===== src/rtl/ahb_ap_ctrl_if.sv =====
// rtl/ahb_ap_ctrl_if.sv - command/response FIFO and generic bus signals of ahb_ap_ctrl
// master: the controller side; slave: the FIFOs, bus and error monitor around it.
interface ahb_ap_ctrl_if;
  logic        rempty;
  logic [40:0] rdata_fifo1;
  logic        rinc;
  logic        wfull;
  logic [31:0] wdata_fifo2;
  logic        winc;
  logic        busy;
  logic [31:0] rdata_aft;
  logic        ren;
  logic        wen;
  logic [31:0] addr_aft;
  logic [31:0] wdata_aft;
  logic [3:0]  byte_en;
  logic        timeout_err;

  modport master (
    input  rempty, rdata_fifo1, wfull, busy, rdata_aft,
    output rinc, wdata_fifo2, winc, ren, wen, addr_aft, wdata_aft, byte_en, timeout_err
  );

  modport slave (
    output rempty, rdata_fifo1, wfull, busy, rdata_aft,
    input  rinc, wdata_fifo2, winc, ren, wen, addr_aft, wdata_aft, byte_en, timeout_err
  );
endinterface


===== src/rtl/ahb_ap_ctrl.sv =====
// rtl/ahb_ap_ctrl.sv - command-FIFO driven bus access port with timeout and read responses
// Optional: define AHB_AP_AUTOINC_EN to post-increment the address by 4 after each bus access.
module ahb_ap_ctrl #(
  parameter int unsigned TIMEOUT_CYCLES = 256
) (
  input  logic          clk_i,
  input  logic          rst_i,
  ahb_ap_ctrl_if.master bus
);

  typedef enum logic [1:0] {
    IDLE   = 2'd0,
    WR_BUS = 2'd1,
    RD_BUS = 2'd2,
    RESP   = 2'd3
  } state_e;

  localparam logic [1:0]  OP_SET_ADDR = 2'b00;
  localparam logic [1:0]  OP_WRITE    = 2'b01;
  localparam logic [1:0]  OP_READ     = 2'b10;
  localparam logic [1:0]  OP_CLR_ERR  = 2'b11;
  localparam logic [15:0] WAIT_LAST   = 16'(TIMEOUT_CYCLES - 1);
  localparam logic [31:0] ABORT_WORD  = 32'hDEAD_BEEF;

  state_e      state_q, state_d;
  logic [31:0] addr_q, addr_d;
  logic [31:0] wdata_q, wdata_d;
  logic [3:0]  be_q, be_d;
  logic [31:0] resp_q, resp_d;
  logic [15:0] wait_q, wait_d;
  logic        err_q, err_d;

  logic        pop;
  logic        push;
  logic        rd_req;
  logic        wr_req;
  logic [1:0]  opcode;
  logic [31:0] cmd_word;
  logic [3:0]  cmd_be;
  logic        wait_expired;
  logic [31:0] addr_after_xfer;
  logic        unused_cmd_bits;

  assign opcode          = bus.rdata_fifo1[40:39];
  assign cmd_be          = bus.rdata_fifo1[35:32];
  assign cmd_word        = bus.rdata_fifo1[31:0];
  assign unused_cmd_bits = ^bus.rdata_fifo1[38:36];
  assign wait_expired    = (wait_q == WAIT_LAST);

`ifdef AHB_AP_AUTOINC_EN
  assign addr_after_xfer = addr_q + 32'd4;
`else
  assign addr_after_xfer = addr_q;
`endif

  always_ff @(posedge clk_i or posedge rst_i) begin
    if (rst_i) begin
      state_q <= IDLE;
      addr_q  <= '0;
      wdata_q <= '0;
      be_q    <= '0;
      resp_q  <= '0;
      wait_q  <= '0;
      err_q   <= 1'b0;
    end else begin
      state_q <= state_d;
      addr_q  <= addr_d;
      wdata_q <= wdata_d;
      be_q    <= be_d;
      resp_q  <= resp_d;
      wait_q  <= wait_d;
      err_q   <= err_d;
    end
  end

  always_comb begin
    state_d = state_q;
    addr_d  = addr_q;
    wdata_d = wdata_q;
    be_d    = be_q;
    resp_d  = resp_q;
    wait_d  = wait_q;
    err_d   = err_q;
    pop     = 1'b0;
    push    = 1'b0;
    rd_req  = 1'b0;
    wr_req  = 1'b0;

    unique case (state_q)
      IDLE: begin
        if (!bus.rempty) begin
          pop = 1'b1;
          unique case (opcode)
            OP_SET_ADDR: addr_d = cmd_word;
            OP_WRITE: begin
              wdata_d = cmd_word;
              be_d    = cmd_be;
              wait_d  = '0;
              state_d = WR_BUS;
            end
            OP_READ: begin
              be_d    = cmd_be;
              wait_d  = '0;
              state_d = RD_BUS;
            end
            OP_CLR_ERR: err_d = 1'b0;
            default: ;
          endcase
        end
      end

      WR_BUS: begin
        wr_req = 1'b1;
        if (!bus.busy) begin
          addr_d  = addr_after_xfer;
          state_d = IDLE;
        end else if (wait_expired) begin
          err_d   = 1'b1;
          addr_d  = addr_after_xfer;
          state_d = IDLE;
        end else begin
          wait_d = wait_q + 16'd1;
        end
      end

      RD_BUS: begin
        rd_req = 1'b1;
        // An aborted read still owes the requester exactly one response word.
        if (!bus.busy) begin
          resp_d  = bus.rdata_aft;
          addr_d  = addr_after_xfer;
          state_d = RESP;
        end else if (wait_expired) begin
          resp_d  = ABORT_WORD;
          err_d   = 1'b1;
          addr_d  = addr_after_xfer;
          state_d = RESP;
        end else begin
          wait_d = wait_q + 16'd1;
        end
      end

      RESP: begin
        if (!bus.wfull) begin
          push    = 1'b1;
          state_d = IDLE;
        end
      end

      default: state_d = IDLE;
    endcase
  end

  // Strobes are masked by reset so nothing reaches the FIFOs while it is held.
  assign bus.rinc        = pop & ~rst_i;
  assign bus.winc        = push & ~rst_i;
  assign bus.ren         = rd_req;
  assign bus.wen         = wr_req;
  assign bus.addr_aft    = addr_q;
  assign bus.wdata_aft   = wdata_q;
  assign bus.byte_en     = be_q;
  assign bus.wdata_fifo2 = resp_q;
  assign bus.timeout_err = err_q;

endmodule


===== src/flat_wrapper.sv =====
// flat-port wrapper written by rule: the top's interface ports become plain ports
module ahb_ap_ctrl_flat 
#(
  parameter int unsigned TIMEOUT_CYCLES = 256
)
  (clk_i, rst_i, bus_rempty, bus_rdata_fifo1, bus_wfull, bus_busy, bus_rdata_aft, bus_rinc, bus_wdata_fifo2, bus_winc, bus_ren, bus_wen, bus_addr_aft, bus_wdata_aft, bus_byte_en, bus_timeout_err);
  ahb_ap_ctrl_if bus_i ();
  input  logic clk_i;
  input  logic rst_i;
  input wire logic [$bits(bus_i.rempty)-1:0] bus_rempty;
  input wire logic [$bits(bus_i.rdata_fifo1)-1:0] bus_rdata_fifo1;
  input wire logic [$bits(bus_i.wfull)-1:0] bus_wfull;
  input wire logic [$bits(bus_i.busy)-1:0] bus_busy;
  input wire logic [$bits(bus_i.rdata_aft)-1:0] bus_rdata_aft;
  output wire logic [$bits(bus_i.rinc)-1:0] bus_rinc;
  output wire logic [$bits(bus_i.wdata_fifo2)-1:0] bus_wdata_fifo2;
  output wire logic [$bits(bus_i.winc)-1:0] bus_winc;
  output wire logic [$bits(bus_i.ren)-1:0] bus_ren;
  output wire logic [$bits(bus_i.wen)-1:0] bus_wen;
  output wire logic [$bits(bus_i.addr_aft)-1:0] bus_addr_aft;
  output wire logic [$bits(bus_i.wdata_aft)-1:0] bus_wdata_aft;
  output wire logic [$bits(bus_i.byte_en)-1:0] bus_byte_en;
  output wire logic [$bits(bus_i.timeout_err)-1:0] bus_timeout_err;
  assign bus_i.rempty = bus_rempty;
  assign bus_i.rdata_fifo1 = bus_rdata_fifo1;
  assign bus_i.wfull = bus_wfull;
  assign bus_i.busy = bus_busy;
  assign bus_i.rdata_aft = bus_rdata_aft;
  assign bus_rinc = bus_i.rinc;
  assign bus_wdata_fifo2 = bus_i.wdata_fifo2;
  assign bus_winc = bus_i.winc;
  assign bus_ren = bus_i.ren;
  assign bus_wen = bus_i.wen;
  assign bus_addr_aft = bus_i.addr_aft;
  assign bus_wdata_aft = bus_i.wdata_aft;
  assign bus_byte_en = bus_i.byte_en;
  assign bus_timeout_err = bus_i.timeout_err;
  ahb_ap_ctrl #(.TIMEOUT_CYCLES(TIMEOUT_CYCLES)) u_core (.clk_i(clk_i), .rst_i(rst_i), .bus(bus_i));
endmodule

===== config.mk =====
export PLATFORM = asap7
export DESIGN_NAME = ahb_ap_ctrl_flat
export DESIGN_NICKNAME = d
export VERILOG_FILES = /design/src/rtl/ahb_ap_ctrl_if.sv /design/src/rtl/ahb_ap_ctrl.sv /design/src/flat_wrapper.sv
export SDC_FILE = /design/constraint.sdc
export NUM_CORES = 1
export LEC_CHECK = 0
export BUFFER_PORTS_ARGS = -buffer_cell BUFx2_ASAP7_75t_R
export CAP_MARGIN = 20
export CORE_MARGIN = 2
export CORE_UTILIZATION = 53
export CORNER = TC
export DETAILED_ROUTE_END_ITERATION = 8
export PLACE_DENSITY = 0.89
export RECOVER_POWER = 50
export SLEW_MARGIN = 20
export SYNTH_ARGS = -nofsm -noshare
export SYNTH_HDL_FRONTEND = slang
export SYNTH_SLANG_ARGS = --single-unit

===== constraint.sdc =====
# times in ps, capacitances in fF
create_clock -name clk_i -period 405 [get_ports clk_i]
set_input_delay 40.5 -clock clk_i [delete_from_list [all_inputs] [get_ports clk_i]]
set_output_delay 40.5 -clock clk_i [all_outputs]
set_load 5 [all_outputs]

===== asap7_excerpts/config.mk =====
# Excerpt of asap7/config.mk
# A value set with ?= is a default, which the design's own settings replace.
export DONT_USE_CELLS          = *x1p*_ASAP7* *xp*_ASAP7*
export DONT_USE_CELLS          += SDF* ICG*
export PLACE_DENSITY ?= 0.60
export MIN_ROUTING_LAYER       ?= M2
export MIN_CLK_ROUTING_LAYER   ?= M4
export MAX_ROUTING_LAYER       ?= M7

===== asap7_excerpts/tech.lef =====
# Excerpt of asap7/lef/asap7_tech_1x_201209.lef
LAYER M2
  TYPE ROUTING ;
  DIRECTION HORIZONTAL ;
  WIDTH 0.018 ;
  PITCH 0.045 0.036 ;
END M2
LAYER M3
  TYPE ROUTING ;
  DIRECTION VERTICAL ;
  PITCH 0.036 ;
  WIDTH 0.018 ;
END M3
LAYER M4
  TYPE ROUTING ;
  DIRECTION HORIZONTAL ;
  PITCH 0.048 ;
  WIDTH 0.024 ;
END M4
LAYER M5
  TYPE ROUTING ;
  DIRECTION VERTICAL ;
  PITCH 0.048 ;
  WIDTH 0.024 ;
END M5
LAYER M6
  TYPE ROUTING ;
  DIRECTION HORIZONTAL ;
  PITCH 0.064 ;
  WIDTH 0.032 ;
END M6
LAYER M7
  TYPE ROUTING ;
  DIRECTION VERTICAL ;
  PITCH 0.064 ;
  WIDTH 0.032 ;
  TYPE ROUTING ;
  DIRECTION VERTICAL ;
END M7
# Excerpt of asap7/lef/asap7sc7p5t_28_R_1x_220121a.lef
SITE asap7sc7p5t
  CLASS CORE ;
  SIZE 0.054 BY 0.270 ;
END asap7sc7p5t

===== asap7_excerpts/setRC.tcl =====
# Excerpt of asap7/setRC.tcl
# kohm/um and fF/um, for estimates until the routed wires are extracted.
set_layer_rc -layer M2 -resistance 4.62311E-02 -capacitance 1.84542E-01
set_layer_rc -layer M3 -resistance 3.63251E-02 -capacitance 1.53955E-01
set_layer_rc -layer M4 -resistance 2.03083E-02 -capacitance 1.89434E-01
set_layer_rc -layer M5 -resistance 1.93005E-02 -capacitance 1.71593E-01
set_layer_rc -layer M6 -resistance 1.18619E-02 -capacitance 1.76146E-01
set_layer_rc -layer M7 -resistance 1.25311E-02 -capacitance 1.47030E-01
set_wire_rc -signal -resistance 3.23151E-02 -capacitance 1.73323E-01
set_wire_rc -clock -resistance 5.13971E-02 -capacitance 1.44549E-01

===== asap7_excerpts/cells.lib =====
/* Parts of the Liberty data used for synthesis and timing (excerpt, values as in the source). It
   holds, for a selection of cell families, the type with the most instances after synthesis of the
   first run. Some cells of the worst setup path after synthesis of the first run are included.
   Delay tables are given for some arcs of that path, cut to the rows and columns near its slews and
   loads. Where several tables fit an arc's edges, the slowest sets its delay; tables that set no
   delay on this path are left out. The other tables are samples, cut to their first index points.
   Units and nominal conditions, the same in each file, are given once. Everything else is left out.
   */
/* asap7/lib/NLDM/asap7sc7p5t_AO_RVT_TT_nldm_211120.lib.gz */
library (asap7sc7p5t_AO_RVT_TT_nldm_211120) {
  delay_model : table_lookup;
  capacitive_load_unit (1,ff);
  leakage_power_unit : "1pW";
  time_unit : "1ps";
  voltage_unit : "1V";
  input_threshold_pct_fall : 50;
  input_threshold_pct_rise : 50;
  nom_temperature : 25;
  nom_voltage : 0.7;
  output_threshold_pct_fall : 50;
  output_threshold_pct_rise : 50;
  slew_lower_threshold_pct_fall : 10;
  slew_lower_threshold_pct_rise : 10;
  slew_upper_threshold_pct_fall : 90;
  slew_upper_threshold_pct_rise : 90;
  operating_conditions (PVT_0P7V_25C) {
    process : 1;
    temperature : 25;
    voltage : 0.7;
  }
  lu_table_template (delay_template_7x7_x1) {
    variable_1 : input_net_transition;
    variable_2 : total_output_net_capacitance;
  }
  cell (AO21x1_ASAP7_75t_R) {
    area : 0.08748;
    pin (Y) {
      direction : output;
      function : "(A1 * A2) + (B)";
      max_capacitance : 46.08;
      timing () {
        related_pin : "B";
        timing_sense : positive_unate;
        timing_type : combinational;
        when : "(!A1 * A2)";
        cell_fall (delay_template_7x7_x1) {
          index_1 ("5, 10, 20, 40");
          index_2 ("0.72, 1.44");
          values ( \
            "20.81, 23.8612", \
            "22.0584, 25.1099", \
            "24.6174, 27.6486", \
            "28.9417, 32.0751" \
          );
        }
      }
    }
    pin (A1) {
      direction : input;
      capacitance : 0.556025;
    }
    pin (A2) {
      direction : input;
      capacitance : 0.57002;
    }
    pin (B) {
      direction : input;
      capacitance : 0.570737;
    }
  }
}
/* asap7/lib/NLDM/asap7sc7p5t_INVBUF_RVT_TT_nldm_220122.lib.gz */
library (asap7sc7p5t_INVBUF_RVT_TT_nldm_211120) {
  lu_table_template (delay_template_7x7_x1) {
    variable_1 : input_net_transition;
    variable_2 : total_output_net_capacitance;
  }
  cell (BUFx2_ASAP7_75t_R) {
    area : 0.0729;
    pin (Y) {
      direction : output;
      function : "A";
      max_capacitance : 92.16;
      timing () {
        related_pin : "A";
        timing_sense : positive_unate;
        timing_type : combinational;
        cell_fall (delay_template_7x7_x1) {
          index_1 ("5, 10");
          index_2 ("2.88, 5.76, 11.52");
          values ( \
            "21.5177, 26.7805, 36.4587", \
            "23.2247, 28.4881, 38.1668" \
          );
        }
      }
    }
    pin (A) {
      direction : input;
      capacitance : 0.534279;
    }
  }
  cell (INVx1_ASAP7_75t_R) {
    area : 0.04374;
    leakage_power () {
      value : 51.1588;
    }
    pin (Y) {
      direction : output;
      function : "!A";
      max_capacitance : 46.08;
    }
    pin (A) {
      direction : input;
      capacitance : 0.619928;
    }
  }
}
/* asap7/lib/NLDM/asap7sc7p5t_OA_RVT_TT_nldm_211120.lib.gz */
library (asap7sc7p5t_OA_RVT_TT_nldm_211120) {
  power_lut_template (power_template_7x7_x1) {
    variable_1 : input_transition_time;
    variable_2 : total_output_net_capacitance;
  }
  cell (OA21x2_ASAP7_75t_R) {
    area : 0.10206;
    leakage_power () {
      value : 177.822;
    }
    pin (Y) {
      direction : output;
      function : "(A1 * B) + (A2 * B)";
      max_capacitance : 92.16;
      internal_power () {
        related_pin : "B";
        when : "(!A1 * A2)";
        rise_power (power_template_7x7_x1) {
          index_1 ("5, 10");
          index_2 ("1.44, 2.88");
          values ( \
            "0.171632, 0.179926", \
            "0.167973, 0.176017" \
          );
        }
      }
    }
    pin (A1) {
      direction : input;
      capacitance : 0.554684;
    }
    pin (A2) {
      direction : input;
      capacitance : 0.584891;
    }
    pin (B) {
      direction : input;
      capacitance : 0.572654;
    }
  }
}
/* asap7/lib/NLDM/asap7sc7p5t_SEQ_RVT_TT_nldm_220123.lib */
library (asap7sc7p5t_SEQ_RVT_TT_nldm_220123) {
  lu_table_template (delay_template_7x7) {
    variable_1 : input_net_transition;
    variable_2 : total_output_net_capacitance;
  }
  power_lut_template (passive_power_template_7x1) {
    variable_1 : input_transition_time;
  }
  cell (DFFASRHQNx1_ASAP7_75t_R) {
    area : 0.37908;
    leakage_power () {
      value : 288.555;
    }
    pin (QN) {
      direction : output;
      function : "IQN";
      max_capacitance : 46.08;
      timing () {
        related_pin : "CLK";
        timing_sense : non_unate;
        timing_type : rising_edge;
        cell_fall (delay_template_7x7) {
          index_1 ("5, 10");
          index_2 ("2.88, 5.76");
          values ( \
            "67.2161, 80.6453", \
            "68.9454, 82.3745" \
          );
        }
      }
    }
    pin (CLK) {
      direction : input;
      capacitance : 0.462899;
      internal_power () {
        when : "(!D * !RESETN * !SETN * !QN)";
        rise_power (passive_power_template_7x1) {
          index_1 ("5, 10, 20");
          values ( \
            "0.267014, 0.264108, 0.259228" \
          );
        }
      }
    }
    pin (D) {
      direction : input;
      capacitance : 0.561679;
    }
    pin (RESETN) {
      direction : input;
      capacitance : 0.73979;
    }
    pin (SETN) {
      direction : input;
      capacitance : 1.07945;
    }
    ff (IQN,IQNN) {
      clear : "!SETN";
      clocked_on : "CLK";
      next_state : "!D";
      preset : "!RESETN";
    }
  }
}
/* asap7/lib/NLDM/asap7sc7p5t_SIMPLE_RVT_TT_nldm_211120.lib.gz */
library (asap7sc7p5t_SIMPLE_RVT_TT_nldm_211120) {
  lu_table_template (delay_template_7x7_x1) {
    variable_1 : input_net_transition;
    variable_2 : total_output_net_capacitance;
  }
  cell (AND2x2_ASAP7_75t_R) {
    area : 0.08748;
    pin (Y) {
      direction : output;
      function : "(A * B)";
      max_capacitance : 92.16;
      timing () {
        related_pin : "B";
        timing_sense : positive_unate;
        timing_type : combinational;
        cell_rise (delay_template_7x7_x1) {
          index_1 ("5, 10");
          index_2 ("1.44, 2.88");
          values ( \
            "19.3874, 22.9997", \
            "21.042, 24.6474" \
          );
        }
      }
    }
    pin (A) {
      direction : input;
      capacitance : 0.483326;
    }
    pin (B) {
      direction : input;
      capacitance : 0.526322;
    }
  }
  cell (NAND2x1_ASAP7_75t_R) {
    area : 0.08748;
    leakage_power () {
      value : 91.2355;
    }
    pin (Y) {
      direction : output;
      function : "(!A) + (!B)";
      max_capacitance : 46.08;
    }
    pin (A) {
      direction : input;
      capacitance : 0.990183;
    }
    pin (B) {
      direction : input;
      capacitance : 0.990331;
    }
  }
  cell (OR3x1_ASAP7_75t_R) {
    area : 0.08748;
    leakage_power () {
      value : 98.7865;
    }
    pin (Y) {
      direction : output;
      function : "(A) + (B) + (C)";
      max_capacitance : 46.08;
    }
    pin (A) {
      direction : input;
      capacitance : 0.591509;
    }
    pin (B) {
      direction : input;
      capacitance : 0.553062;
    }
    pin (C) {
      direction : input;
      capacitance : 0.553348;
    }
  }
  cell (XOR2x2_ASAP7_75t_R) {
    area : 0.16038;
    pin (Y) {
      direction : output;
      function : "(A * !B) + (!A * B)";
      max_capacitance : 92.16;
      timing () {
        related_pin : "B";
        timing_sense : negative_unate;
        timing_type : combinational;
        when : "A";
        cell_rise (delay_template_7x7_x1) {
          index_1 ("10, 20, 40");
          index_2 ("1.44, 2.88");
          values ( \
            "34.2749, 38.0655", \
            "37.7394, 41.5295", \
            "43.6157, 47.4716" \
          );
        }
      }
    }
    pin (A) {
      direction : input;
      capacitance : 0.920837;
    }
    pin (B) {
      direction : input;
      capacitance : 0.972031;
    }
  }
}

---- Word-level counts from Yosys, hierarchy flattened ----
Index checks and enable logic that the tools add are counted.
storage, ports and cells
  memory bits (read-only) ................. 0
  register bits after elaboration ......... 119
  RAM bits ................................ 0
  memories kept ........................... 0
  word-level logic and storage cells ...... 68
  latch bits .............................. 0
cells by class
  add/subtract/negate cells ............... 1
  multiplexer cells ....................... 26
  shift-type cells ........................ 0
  multiply operators ...................... 0
  equal/unequal tests ..................... 18
  magnitude comparators ................... 0
  divide/modulo/power cells ............... 0
  reduce and logical (&&, ||, !) cells .... 12
  bitwise operators ....................... 4
operator list
  cell                                                                     number
  16-bit 2-to-1 mux                                                        4
  32-bit 2-to-1 mux                                                        2
  16-bit case mux with 2 select lines                                      1
  16-bit by 1-bit adder with 16-bit output, second input constant          1
  16-bit by 8-bit == test with 1-bit output, second input constant         1
  5-bit AND reduction                                                      3
  2-bit 2-to-1 mux                                                         6
  1-bit 2-to-1 mux                                                         10
  2-bit inequality test, second input constant                             5
  3-bit AND reduction                                                      3
  2-bit == test, second input constant                                     4
  2-bit case mux with 4 select lines                                       1
  2-bit by 1-bit inequality test with 1-bit output, second input constant  3
  3-bit by 2-bit inequality test with 1-bit output, second input constant  2
  2-bit by 1-bit == test with 1-bit output, second input constant          2
  2-bit logical NOT                                                        2
  2-bit case mux with 2 select lines                                       1
  2-bit OR reduction                                                       2
  3-bit inequality test, second input constant                             1
  1-bit AND                                                                2
  1-bit NOT                                                                2
  1-bit case mux with 2 select lines                                       1
  2-bit AND reduction                                                      1
  2-bit nonzero test                                                       1

---- Logic depth before layout (Yosys ltp) ----
Gate-level depths: netlist of the first run.
  depth in word-level cells ............... 5
  depth in mapped cells ................... 8
  depth with buffers taken out ............ 5

---- Worst setup path after synthesis of the first run ----
OpenSTA, ideal clock, no wires.
  kind .................................... flip-flop to flip-flop
  from .................................... reg u_core.wait_q[0]
  to ...................................... reg u_core.wait_q[9]
  slack ................................... 123.2 ps
  buffers on the path ..................... 1
  arrival time ............................ 263.1 ps
  stages on the path, launching flop included .. 7
  clock period less this slack ............ 281.8 ps
  data required time ...................... 386.3 ps
  cells stage by stage .................... DFFASRHQNx1 > OR4x1 > OR3x1 > AO21x1 > BUFx2 > XOR2x2 > AND2x2
between the ends
  word-level cells in the longest chain between the ends .. 4
ends and longest elaborated chain
  what                                      line                                    source
  start, declared                           ahb_ap_ctrl.sv:30                       logic [15:0] wait_q, wait_d;
  start signal, assigned                    ahb_ap_ctrl.sv:71                       wait_q <= wait_d;
  16-bit by 1-bit adder with 16-bit output  ahb_ap_ctrl.sv:122, ahb_ap_ctrl.sv:139
  16-bit 2-to-1 mux                         ahb_ap_ctrl.sv:117, ahb_ap_ctrl.sv:133
  16-bit 2-to-1 mux                         ahb_ap_ctrl.sv:129                      if (!bus.busy) begin
  16-bit case mux with 2 select lines       ahb_ap_ctrl.sv:89                       unique case (state_q)
Parallel ways exist; a longest one is shown, timed or not. The select of a mux whose other input is x is not followed.
A chain may end at the register's enable or synchronous reset.

---- Use of the excerpt's cells after synthesis of the first run ----
instances and area
  library cell      number  area of all instances (sq um)
  INVx1             121     5.293
  DFFASRHQNx1       119     45.111
  OA21x2            71      7.246
  NAND2x1           66      5.774
  OR3x1             13      1.137
  BUFx2             12      0.875
  AO21x1            7       0.612
  AND2x2            4       0.350
  XOR2x2            1       0.160
  other types (29)  115     14.084
  all cells         529     80.642

---- Worst setup path after synthesis of the first run, arc by arc ----
OpenSTA, ideal clock, no wires.
launch
  kind .................................... flip-flop to flip-flop
  launch clock arrival .................... 0.0 ps
arcs
  library cell  arc        edge in and out  input transition (ps)  output load (fF)  arc delay (ps)
  DFFASRHQNx1   CLK to QN  rise to fall     0.0                    3.80              69.8
  OR4x1         A to Y     fall to fall     44.0                   3.77              55.6
  OR3x1         B to Y     fall to fall     34.7                   0.57              33.5
  AO21x1        B to Y     fall to fall     11.8                   0.53              21.7
  BUFx2         A to Y     fall to fall     8.9                    5.51              27.7
  XOR2x2        B to Y     fall to rise     22.8                   0.53              36.2
  AND2x2        B to Y     rise to rise     9.5                    0.56              18.7
at the end point
  arrival time ............................ 263.1 ps
  data required time ...................... 386.3 ps
  slack ................................... 123.2 ps

==> metrics.yaml, run 1 <==
status: "complete, but fails checks"
ys_seq_area_frac: 0.559
ant_nets: 0
cellPowerDensity_nw_per_um2: 17000
r2r_end: "u_core.bus.addr_aft[21]$_DFFE_PP0P_"
min_delay_path_depth: 3
path_class: "in -> async"
die_area_um2: 267
min-delay-start: "bus_rdata_fifo1[40]"
rows: 45
synthArstFlopShare: 1.00
worst_pin_slew_ps: 365
synth_top_area_cell: "DFFASRHQNx1"
grt_max_degree: 78
ir_worst_vdd_v: 0.00508
yosys.cell_count.top_type: "INVx1"
port_buffers: 179
dr.first_iter.drc_count: 212
via_count: 6556
cts_tree: "built"
io-pin-count: 183
p_total_w: 0.00196
maxSlewHeadroom: -0.141
avgSynthCellArea_um2: 0.152
grt_pass1_vias: 6198
drv_cap: 0
critPathCaptureType: "asynchronous set/reset pin"
violations: "slew limit"
required_ps: 507
start_util: 0.541
gp_congestion: 0.568
hold_viol: 0
place_hpwl_um: 1380
switching_share: 0.395
arrival_ps: 468
grt_usage: 0.0931
fin_nets: 1044
cp_slowest_stage_delay_ps: 174
synth_common_cells: "121 x INVx1, 119 x DFFASRHQNx1, 71 x OA21x2, 66 x NAND2x1, 24 x OA22x2"
wl_per_cell_um: 1.95
wirelength_um: 2080
holdPathEnd: "u_core.state_q[1]$_DFFE_PP0P_"
p_int_w: 0.00119
startpoint_type: "input pin"
yosysWarnings: 1
clock_path_buffers: 2
ys_types: 38
min_period_ps: 366
clockRootBuffer: "BUFx4"
setup_violations: 0
power.share.clock: 0.195
grt_pass1_wl_um: 3170
viasPerCell: 6.14
fin_setup_tns_ps: 0
grt_setup_unrepaired: "false"
clk_pin_slew_worst_paths_ps: 14
drcViolationCount: 0
p_switching_w: 0.000774
dieWidth_um: 16.3
drive_gt1_frac: 0.495
crit_slowest_cell: "BUFx2"
syn_area_um2: 80.6
synth_top_area_frac: 0.559
overflow: 0
cp_num_buf_inv: 4
die_h_um: 16.3
post_cts_resize_count: 0
ys_seq_elements: 119
p_leak_nw: 81.9
reg2regPathDepth: 6
synthFlopType: "DFFASRHQNx1"
slew_violations: 122
crit_path_frequent_cell: "BUFx2"
areaGrowthSynthToFinish_pct: 42.8
critical_path.cell_chain: "BUFx2, BUFx2, INVx1, BUFx2"
comb_power_share: 0.461
cts-htree-levels: 4
worstPathMaxFanout: 77
coreArea_um2: 149
clkLatencyLatePin_ps: 83
clock_skew_ps: 5.25
synth_area_leaders: "DFFASRHQNx1 56%, OA21x2 9.0%, NAND2x1 7.2%"
r2r_setup_slack_ps: 57
antenna_cells: 0
cts_sinks: 119
r2r_start: "u_core.state_q[1]$_DFFE_PP0P_"
path_delay_family: "buffers and inverters"
seqPwrFrac: 0.343
hold_class: "in -> reg"
cts_buffers: 17
synthCells: 529
min_period_over_period: 0.904
drt_first_pass_iters: 4
max_freq_mhz: 2730
[what timing repair did]
action	in CTS	in global routing
hold buffers	131	10
endpoints found under the setup margin	0	0
hold endpoints to repair	143	16
setup buffers	0	0
[how the worst max path moves through the flow]
stage / depth (start not counted) / endpoint / startpoint
2_1_floorplan: 1 / u_core.bus.addr_aft[0]$_DFFE_PP0P_ / rst_i
3_3_place_gp: 5 / u_core.bus.wdata_fifo2[27]$_DFFE_PP0P_ / u_core.wait_q[0]$_DFFE_PP0P_
5_1_grt: 4 / u_core.bus.addr_aft[8]$_DFFE_PP0P_ / rst_i
6_report: 4 / u_core.bus.wdata_aft[24]$_DFFE_PP0P_ / rst_i
3_5_place_dp: 5 / u_core.bus.wdata_fifo2[5]$_DFFE_PP0P_ / u_core.wait_q[0]$_DFFE_PP0P_
4_1_cts: 4 / bus_ren / u_core.state_q[1]$_DFFE_PP0P_
[power by group through the flow]
stage / sequential (W) / clock (W) / combinational, W
2_1_floorplan: 0.000660 / 0 / 0.000671
3_5_place_dp: 0.000675 / 0 / 0.000873
5_1_grt: 0.000681 / 0.000399 / 0.000939
6_report: 0.000673 / 0.000383 / 0.000904
4_1_cts: 0.000670 / 0.000386 / 0.000897
3_3_place_gp: 0.000672 / 0 / 0.000864
[cell usage in the layout (no fill, tap or decap), types with 2 or more instances in the layout]
| master | n |
|---|---|
| AND2x2 | 4 |
| AND3x1 | 6 |
| AND4x1 | 4 |
| AO21x1 | 7 |
| AO32x1 | 2 |
| AOI21x1 | 2 |
| BUFx10 | 19 |
| BUFx2 | 323 |
| BUFx3 | 3 |
| BUFx6f | 2 |
| BUFx8 | 4 |
| DFFASRHQNx1 | 119 |
| INVx1 | 121 |
| INVx3 | 3 |
| INVx4 | 2 |
| NAND2x1 | 66 |
| NAND2x2 | 2 |
| NOR2x1 | 3 |
| OA211x2 | 8 |
| OA21x2 | 71 |
| OA22x2 | 24 |
| OAI21x1 | 12 |
| OAI22x1 | 8 |
| OR2x2 | 9 |
| OR3x1 | 13 |
| OR4x1 | 7 |
| TIEHIx1 | 119 |
[registers in the layout, summed over array words and instances, names as in the netlist]
name                    count
u_core.bus.addr_aft        32
u_core.bus.wdata_aft       32
u_core.bus.wdata_fifo2     32
u_core.wait_q              16
u_core.bus.byte_en          4
u_core.state_q              2
u_core.bus.timeout_err      1
[routing by layer]
| layer | wire length [um] | part of all wire | vias to the layer above | track usage |
|---|---|---|---|---|
| M1 | - | - | 2442 | - |
| M2 | 665 | 0.32 | 3446 | 0.185 |
| M3 | 1040 | 0.50 | 544 | 0.194 |
| M4 | 265 | 0.13 | 124 | 0.0420 |
| M5 | 113 | 0.054 | 0 | 0.0333 |
| M6 | 0 | 0 | 0 | 0 |
| M7 | 0 | 0 | - | 0 |
[worst reg2reg max path, stage by stage, from the launching register on]
cell	delay, ps
DFFASRHQNx1	97
NAND2x2	23
OR2x2	32
OR3x1	34
BUFx6f	29
NAND2x1	85
OA21x2	27
[area by class of cell]
| type | instances | area, um^2 |
|---|---|---|
| Sequential cell | 119 | 45.1 |
| Clock inverter | 5 | 0.394 |
| Timing Repair Buffer | 326 | 24.0 |
| Multi-Input combinational cell | 262 | 27.7 |
| Tap cell | 90 | 2.62 |
| Tie cell | 119 | 5.21 |
| Inverter | 121 | 5.29 |
| Clock buffer | 26 | 4.83 |
| Fill cell | 578 | 33.8 |
[cells by family (layout without fill, tap and decap cells)]
family          after synthesis  count (layout)  share of synthesized area
compound gates              139             139                      0.201
xor+xnor                      3               3                    0.00633
buf+inv                     147             478                     0.0960
flops                       119             119                      0.559
other cells                   1             119                   0.000542
simple gates                120             120                      0.137
[per-stage QoR]
step           area, um^2  utilization  hold WS, ps  cells  worst slack, ps
4_1_cts               115        0.769       0.0220   1058             65.5
5_1_grt               115        0.773         2.09   1068             41.2
3_5_place_dp         99.8        0.670         56.7    896             78.5
3_3_place_gp         99.8        0.670         56.9    896             81.2
6_report              115        0.773         6.22   1068             38.8
2_1_floorplan        85.8            -         43.9    647             45.4
No activity file was read; power rests on OpenSTA's default activity.
==> inputs of run 2 (changes only) <==
--- a/config.mk
+++ b/config.mk
@@ -5,10 +5,11 @@
 export SDC_FILE = /design/constraint.sdc
 export NUM_CORES = 1
 export LEC_CHECK = 0
+export ABC_AREA = 1
 export BUFFER_PORTS_ARGS = -buffer_cell BUFx2_ASAP7_75t_R
 export CAP_MARGIN = 20
 export CORE_MARGIN = 2
-export CORE_UTILIZATION = 53
+export CORE_UTILIZATION = 54
 export CORNER = TC
 export DETAILED_ROUTE_END_ITERATION = 8
 export PLACE_DENSITY = 0.89
==> metrics.yaml, run 2 <==
status: "complete, but fails checks"  # unchanged
violations: "capacitance limit, slew limit"  # was slew limit
grt_setup_unrepaired: "false"  # unchanged
post-cts-setup-buffer-count: 0  # unchanged
synthCells: 634  # was 529
grt_pass1_vias: 7054  # was 6198
grt_pass1_wl_um: 3970  # was 3170 um
clk_pin_slew_worst_paths_ps: 15  # was 14 ps
fin_nets: 1143  # was 1044
gp_congestion: 0.596  # was 0.568
postPlaceCellArea_um2: 108  # was 99.8 um^2
grt_max_degree: 105  # was 78
path_class: "reg -> reg"  # was in -> async
drv_cap: 1  # was 0
r2r_setup_slack_ps: 71  # was 57 ps
arrival_ps: 408  # was 468 ps
maxSlewHeadroom: -0.421  # was -0.141
min_period_ps: 334  # was 366 ps
seqPwrFrac: 0.332  # was 0.343
synth_top_area_cell: "DFFASRHQNx1"  # unchanged
cp_num_buf_inv: 2  # was 4
final_cell_mix: "315 x BUFx2, 157 x INVx1, 119 x DFFASRHQNx1, 119 x TIEHIx1, 88 x NOR2x1"  # was 323 x BUFx2, 121 x INVx1, 119 x DFFASRHQNx1, 119 x TIEHIx1, 71 x OA21x2
switching_share: 0.436  # was 0.395
min_delay_path_depth: 4  # was 3
drt_first_pass_iters: 4  # unchanged
synthFlopType: "DFFASRHQNx1"  # unchanged
cp_slowest_stage_delay_ps: 67  # was 174 ps
die_h_um: 16.8  # was 16.3 um
dr.first_iter.drc_count: 204  # was 212
wirelength_um: 2600  # was 2080 um
fin_setup_tns_ps: 0  # unchanged
path_delay_family: "simple AND/OR/NAND/NOR gates"  # was buffers and inverters
reg2regPathDepth: 6  # unchanged
crit_path_frequent_cell: "AND3x1"  # was BUFx2
cts_tree: "built"  # unchanged
m2Wirelength_um: 720  # was 665 um
clock_skew_ps: 6.40  # was 5.25 ps
crit_slowest_cell: "BUFx3"  # was BUFx2
hold_viol: 0  # unchanged
coreArea_um2: 158  # was 149 um^2
power.share.clock: 0.194  # was 0.195
dr_wl_m3_um: 1370  # was 1040 um
yosysWarnings: 1  # unchanged
cts_buffers: 17  # unchanged
drcViolationCount: 0  # unchanged
ys_seq_elements: 119  # unchanged
startpoint_type: "flip-flop"  # was input pin
r2r_end: "u_core.bus.addr_aft[23]$_DFFE_PP0P_"  # was u_core.bus.addr_aft[21]$_DFFE_PP0P_
dr_wl_m4_um: 316  # was 265 um
antenna_cells: 0  # unchanged
yosys.cell_count.top_type: "INVx1"  # unchanged
ys_seq_area_frac: 0.507  # was 0.559
overflow: 0  # unchanged
start_util: 0.562  # was 0.541
avgSynthCellArea_um2: 0.140  # was 0.152 um^2
p_leak_nw: 84.0  # was 81.9 nW
r2r_start: "u_core.state_q[0]$_DFFE_PP0P_"  # was u_core.state_q[1]$_DFFE_PP0P_
post_cts_resize_count: 0  # unchanged
syn_area_um2: 88.9  # was 80.6 um^2
ys_types: 28  # was 38
areaGrowthSynthToFinish_pct: 37.7  # was 42.8%
port_buffers: 179  # unchanged
hold_class: "in -> reg"  # unchanged
fin_hold_ws_ps: 10.7  # was 6.22 ps
max_freq_mhz: 3000  # was 2730 MHz
fin_area_um2: 122  # was 115 um^2
worst_pin_slew_ps: 455  # was 365 ps
p_switching_w: 0.000885  # was 0.000774 W
p_int_w: 0.00114  # was 0.00119 W
ir_worst_vdd_v: 0.00559  # was 0.00508 V
cellPowerDensity_nw_per_um2: 16600  # was 17000 nW/um^2
clockRootBuffer: "BUFx4"  # unchanged
min_period_over_period: 0.824  # was 0.904
viasPerCell: 6.45  # was 6.14
critPathCaptureType: "flip-flop"  # was asynchronous set/reset pin
synth_top_area_frac: 0.507  # was 0.559
cts_sinks: 119  # unchanged
io-pin-count: 183  # unchanged
rows: 46  # was 45
required_ps: 479  # was 507 ps
comb_power_share: 0.474  # was 0.461
final_common_cell: "BUFx2"  # unchanged
wl_per_cell_um: 2.22  # was 1.95 um
synth_area_leaders: "DFFASRHQNx1 51%, NOR2x1 8.7%, AO21x1 8.2%"  # was DFFASRHQNx1 56%, OA21x2 9.0%, NAND2x1 7.2%
clkLatencyLatePin_ps: 84  # was 83 ps
via_count: 7542  # was 6556
utilization: 0.774  # was 0.773
critical_path.cell_chain: "BUFx2, AND3x1, AND3x1, BUFx3, NOR2x1, AO21x1"  # was BUFx2, BUFx2, INVx1, BUFx2
clock_path_buffers: 2  # unchanged
dieWidth_um: 16.8  # was 16.3 um
setup_violations: 0  # unchanged
place_hpwl_um: 1570  # was 1380 um
num-fill-cells: 513  # was 578
worstPathMaxFanout: 44  # was 77
die_area_um2: 283  # was 267 um^2
cts-htree-levels: 4  # unchanged
holdPathEnd: "u_core.bus.wdata_aft[7]$_DFFE_PP0P_"  # was u_core.state_q[1]$_DFFE_PP0P_
drive_gt1_frac: 0.362  # was 0.495
slew_violations: 105  # was 122
min-delay-start: "bus_rdata_fifo1[7]"  # was bus_rdata_fifo1[40]
synth_common_cells: "157 x INVx1, 119 x DFFASRHQNx1, 88 x NOR2x1, 83 x AO21x1, 38 x OAI21x1"  # was 121 x INVx1, 119 x DFFASRHQNx1, 71 x OA21x2, 66 x NAND2x1, 24 x OA22x2
grt_usage: 0.111  # was 0.0931
ant_nets: 0  # unchanged
synthArstFlopShare: 1.00  # unchanged
-- run 2: cell count changes after synthesis, moves of 26 or more --
cell / before / now
OA21x2: 71 / 0
INVx1: 121 / 157
AO21x1: 7 / 83
NOR2x1: 3 / 88
NAND2x1: 66 / 22
OAI21x1: 12 / 38
-- run 2: layer usage --
metal / vias to the layer above / share of wire / GRT usage
M2: 3940 / 0.28 / 0.209
M6: 0 / 0 / 0
M1: 2684 / - / -
M7: - / 0 / 0
M3: 750 / 0.53 / 0.244
M5: 0 / 0.074 / 0.0504
M4: 168 / 0.12 / 0.0363
-- run 2: layout make-up --
cell class              instances  area, um^2  area share
repair buffers                321        23.6       0.192
inverters                     161        7.13      0.0582
clock buffers                  24        4.61      0.0376
tie cells                     119        5.21      0.0425
multi-input cells             326        33.4       0.273
clock inverters                 8       0.700     0.00572
well taps                      92        2.68      0.0219
flip-flops and latches        119        45.1       0.368
-- run 2: kinds of logic after synthesis --
group | after synthesis | share of synthesized area
compound gates | 159 | 0.189
flops | 119 | 0.507
xor+xnor | 6 | 0.0108
buf+inv | 188 | 0.115
simple gates | 161 | 0.178
other cells | 1 | 0.000492
-- run 2: timing repair --
action | CTS | global route
hold buffers | 132 | 1
endpoints found under the setup margin | 0 | 0
endpoints found under the hold margin | 116 | 1
-- run 2: power by group through the flow --
stage          clock, W  combinational (W)  sequential (W)
2_1_floorplan         0           0.000699        0.000658
3_3_place_gp          0           0.000909        0.000664
3_5_place_dp          0           0.000919        0.000670
4_1_cts        0.000392           0.000946        0.000663
5_1_grt        0.000407           0.000996        0.000679
6_report       0.000393           0.000962        0.000673
-- run 2: worst max path at each step --
| stage | cells past startpoint | start | endpoint | slack [ps] |
|---|---|---|---|---|
| 3_3_place_gp | 8 | u_core.wait_q[0]$_DFFE_PP0P_ | u_core.bus.wdata_fifo2[24]$_DFFE_PP0P_ | 93 |
| 4_1_cts | 8 | u_core.wait_q[0]$_DFFE_PP0P_ | u_core.bus.wdata_fifo2[24]$_DFFE_PP0P_ | 83 |
| 5_1_grt | 8 | u_core.wait_q[0]$_DFFE_PP0P_ | u_core.bus.wdata_fifo2[24]$_DFFE_PP0P_ | 64 |
| 6_report | 6 | u_core.state_q[0]$_DFFE_PP0P_ | u_core.bus.addr_aft[23]$_DFFE_PP0P_ | 71 |
| 3_5_place_dp | 8 | u_core.wait_q[0]$_DFFE_PP0P_ | u_core.bus.wdata_fifo2[24]$_DFFE_PP0P_ | 89 |
| 2_1_floorplan | 2 | rst_i | bus_rinc | 72 |
-- run 2: per-stage QoR --
step / setup slack, ps / power (W) / instances
after global routing: 64.4 / 0.00208 / 1170
after CTS: 82.6 / 0.00200 / 1169
after floorplan: 72.4 / 0.00136 / 752
after global placement: 93.1 / 0.00157 / 1005
after detailed placement: 88.5 / 0.00159 / 1005
final: 71.2 / 0.00203 / 1170
-- run 2: worst reg2reg max path: cells and delay by family (launching register included) --
kind | cells | stage delay (ps)
buf+inv | 2 | 108
flops | 1 | 60
simple gates | 3 | 130
compound gates | 1 | 28
==> inputs of run 3 (changes only) <==
==> constraint.sdc (replaced) <==
# times in ps, capacitances in fF
create_clock -name clk_i -period 320 [get_ports clk_i]
set_input_delay 32 -clock clk_i [delete_from_list [all_inputs] [get_ports clk_i]]
set_output_delay 32 -clock clk_i [all_outputs]
set_load 5 [all_outputs]
==> metrics.yaml, run 3 (synthesized netlist as in run 2, its figures left out) <==
final_cell_mix: "318 x BUFx2, 157 x INVx1, 119 x DFFASRHQNx1, 119 x TIEHIx1, 88 x NOR2x1"  # was 315 x BUFx2, 157 x INVx1, 119 x DFFASRHQNx1, 119 x TIEHIx1, 88 x NOR2x1
num-fill-cells: 543  # was 513
grt_usage: 0.111  # about the same
wl_per_cell_um: 2.18  # was 2.22 um
port_buffers: 179  # unchanged
fin_hold_ws_ps: 3.30  # was 10.7 ps
die_h_um: 16.8  # unchanged
coreArea_um2: 158  # unchanged
m2Wirelength_um: 704  # was 720 um
slew_violations: 110  # was 105
drive_gt1_frac: 0.369  # was 0.362
grt_pass1_wl_um: 3960  # was 3970 um
ant_nets: 0  # unchanged
min_period_ps: 311  # was 334 ps
via_count: 7589  # was 7542
viasPerCell: 6.43  # was 6.45
start_util: 0.562  # unchanged
final_common_cell: "BUFx2"  # unchanged
drcViolationCount: 0  # unchanged
multi_input_area_um2: 33.5  # was 33.4 um^2
regArea_um2: 45.1  # unchanged
arrival_ps: 385  # was 408 ps
placed_cells: 1010  # was 1005
grt_pass1_vias: 7254  # was 7054
max_freq_mhz: 3220  # was 3000 MHz
worstPathMaxFanout: 64  # was 44
dr_wl_m3_um: 1380  # was 1370 um
drv_cap: 1  # unchanged
io-pin-count: 183  # unchanged
instances_no_fill: 1180  # was 1170
grt_max_degree: 110  # was 105
ir_worst_vdd_v: 0.00641  # was 0.00559 V
min_period_over_period: 0.972  # was 0.824
gp_congestion: 0.588  # was 0.596
drt_first_pass_iters: 4  # unchanged
worst_pin_slew_ps: 456  # was 455 ps
hold_class: "in -> reg"  # unchanged
status: "complete, but fails checks"  # unchanged
grt_setup_unrepaired: "false"  # unchanged
p_leak_nw: 85.3  # was 84.0 nW
setup_violations: 0  # unchanged
dr_wl_m4_um: 315  # was 316 um
dr.first_iter.drc_count: 182  # was 204
violations: "capacitance limit, slew limit"  # unchanged
clock_skew_ps: 4.63  # was 6.40 ps
rows: 46  # unchanged
clock_path_buffers: 2  # unchanged
areaGrowthSynthToFinish_pct: 38.6  # was 37.7%
cts-htree-levels: 4  # unchanged
p_total_w: 0.00257  # was 0.00203 W
die_area_um2: 283  # unchanged
fin_nets: 1153  # was 1143
cts_tree: "built"  # unchanged
startpoint_type: "flip-flop"  # unchanged
clockRootBuffer: "BUFx4"  # unchanged
critPathCaptureType: "flip-flop"  # unchanged
cellPowerDensity_nw_per_um2: 20800  # was 16600 nW/um^2
maxSlewHeadroom: -0.426  # was -0.421
overflow: 0  # unchanged
fin_setup_tns_ps: 0  # unchanged
dieWidth_um: 16.8  # unchanged
hold_viol: 0  # unchanged
cts_buffers: 17  # unchanged
clk_pin_slew_worst_paths_ps: 15  # about the same
clkLatencyLatePin_ps: 82  # was 84 ps
cts_sinks: 119  # unchanged
required_ps: 394  # was 479 ps
wirelength_um: 2580  # was 2600 um
path_class: "reg -> reg"  # unchanged
antenna_cells: 0  # unchanged
place_hpwl_um: 1580  # was 1570 um
run 3: changes by cell type in the layout (fill, tap and decap cells not counted):
cell	before	now
INVx3	3	4
AND3x2	0	1
BUFx6f	1	3
BUFx3	6	12
BUFx2	315	318
BUFx10	20	19
AND3x1	16	15
BUFx8	2	1
run 3: worst max-delay path: stages (launching register included):
cell and delay [ps]:
DFFASRHQNx1 67, BUFx3 31, AND3x2 38, INVx2 13
NOR2x2 11, BUFx6f 37, NOR2x1 33, AO21x1 29
run 3: final timing paths:
check,depth (start not counted),slack [ps],endpoint,from
worst max-delay path,7,9,u_core.bus.wdata_aft[24]$_DFFE_PP0P_,u_core.state_q[0]$_DFFE_PP0P_
worst min-delay path,4,3,u_core.bus.wdata_fifo2[20]$_DFFE_PP0P_,bus_rdata_aft[20]
worst max register to register,7,9,u_core.bus.wdata_aft[24]$_DFFE_PP0P_,u_core.state_q[0]$_DFFE_PP0P_
worst min register to register,1,57,u_core.bus.wdata_fifo2[30]$_DFFE_PP0P_,u_core.bus.wdata_fifo2[30]$_DFFE_PP0P_
max in group asynchronous,5,97,u_core.wait_q[6]$_DFFE_PP0P_,rst_i
min in group asynchronous,5,29,u_core.bus.addr_aft[29]$_DFFE_PP0P_,rst_i
run 3: final cells by class:
| type | instances | share of cell area |
|---|---|---|
| Timing Repair Buffer | 331 | 0.199 |
| Clock inverter | 9 | 0.00627 |
| Inverter | 161 | 0.0579 |
| Sequential cell | 119 | 0.366 |
| Multi-Input combinational cell | 326 | 0.272 |
| Tie cell | 119 | 0.0423 |
| Clock buffer | 23 | 0.0349 |
| Tap cell | 92 | 0.0218 |
run 3: stage by stage:
| stage | util | area (um^2) | setup WS [ps] |
|---|---|---|---|
| final | 0.778 | 123 | 9.03 |
| after global routing | 0.778 | 123 | 5.30 |
| after CTS | 0.778 | 123 | 16.9 |
| after detailed placement | 0.683 | 108 | 9.08 |
| after global placement | 0.683 | 108 | 13.7 |
| after floorplan | - | 94.1 | 4.45 |
run 3: power breakdown:
part / switching, W / leakage, nW / internal [W]
combinational: 0.000776 / 57.5 / 0.000457
sequential: 0.000156 / 20.6 / 0.000699
clock: 0.000193 / 7.22 / 0.000286
run 3: what timing repair did:
item / in CTS / in global routing
setup buffers: 2 / 0
hold buffers: 133 / 3
gates resized for setup: 0 / 0
endpoints found under the setup margin: 1 / 0
endpoints found under the hold margin: 111 / 3
run 3: per-layer routing:
metal	global-route usage	part of all wire	vias to the layer above
M6	0	0	0
M1	-	-	2705
M4	0.0285	0.12	163
M3	0.250	0.54	749
M7	0	0	-
M5	0.0482	0.068	0
M2	0.211	0.27	3972
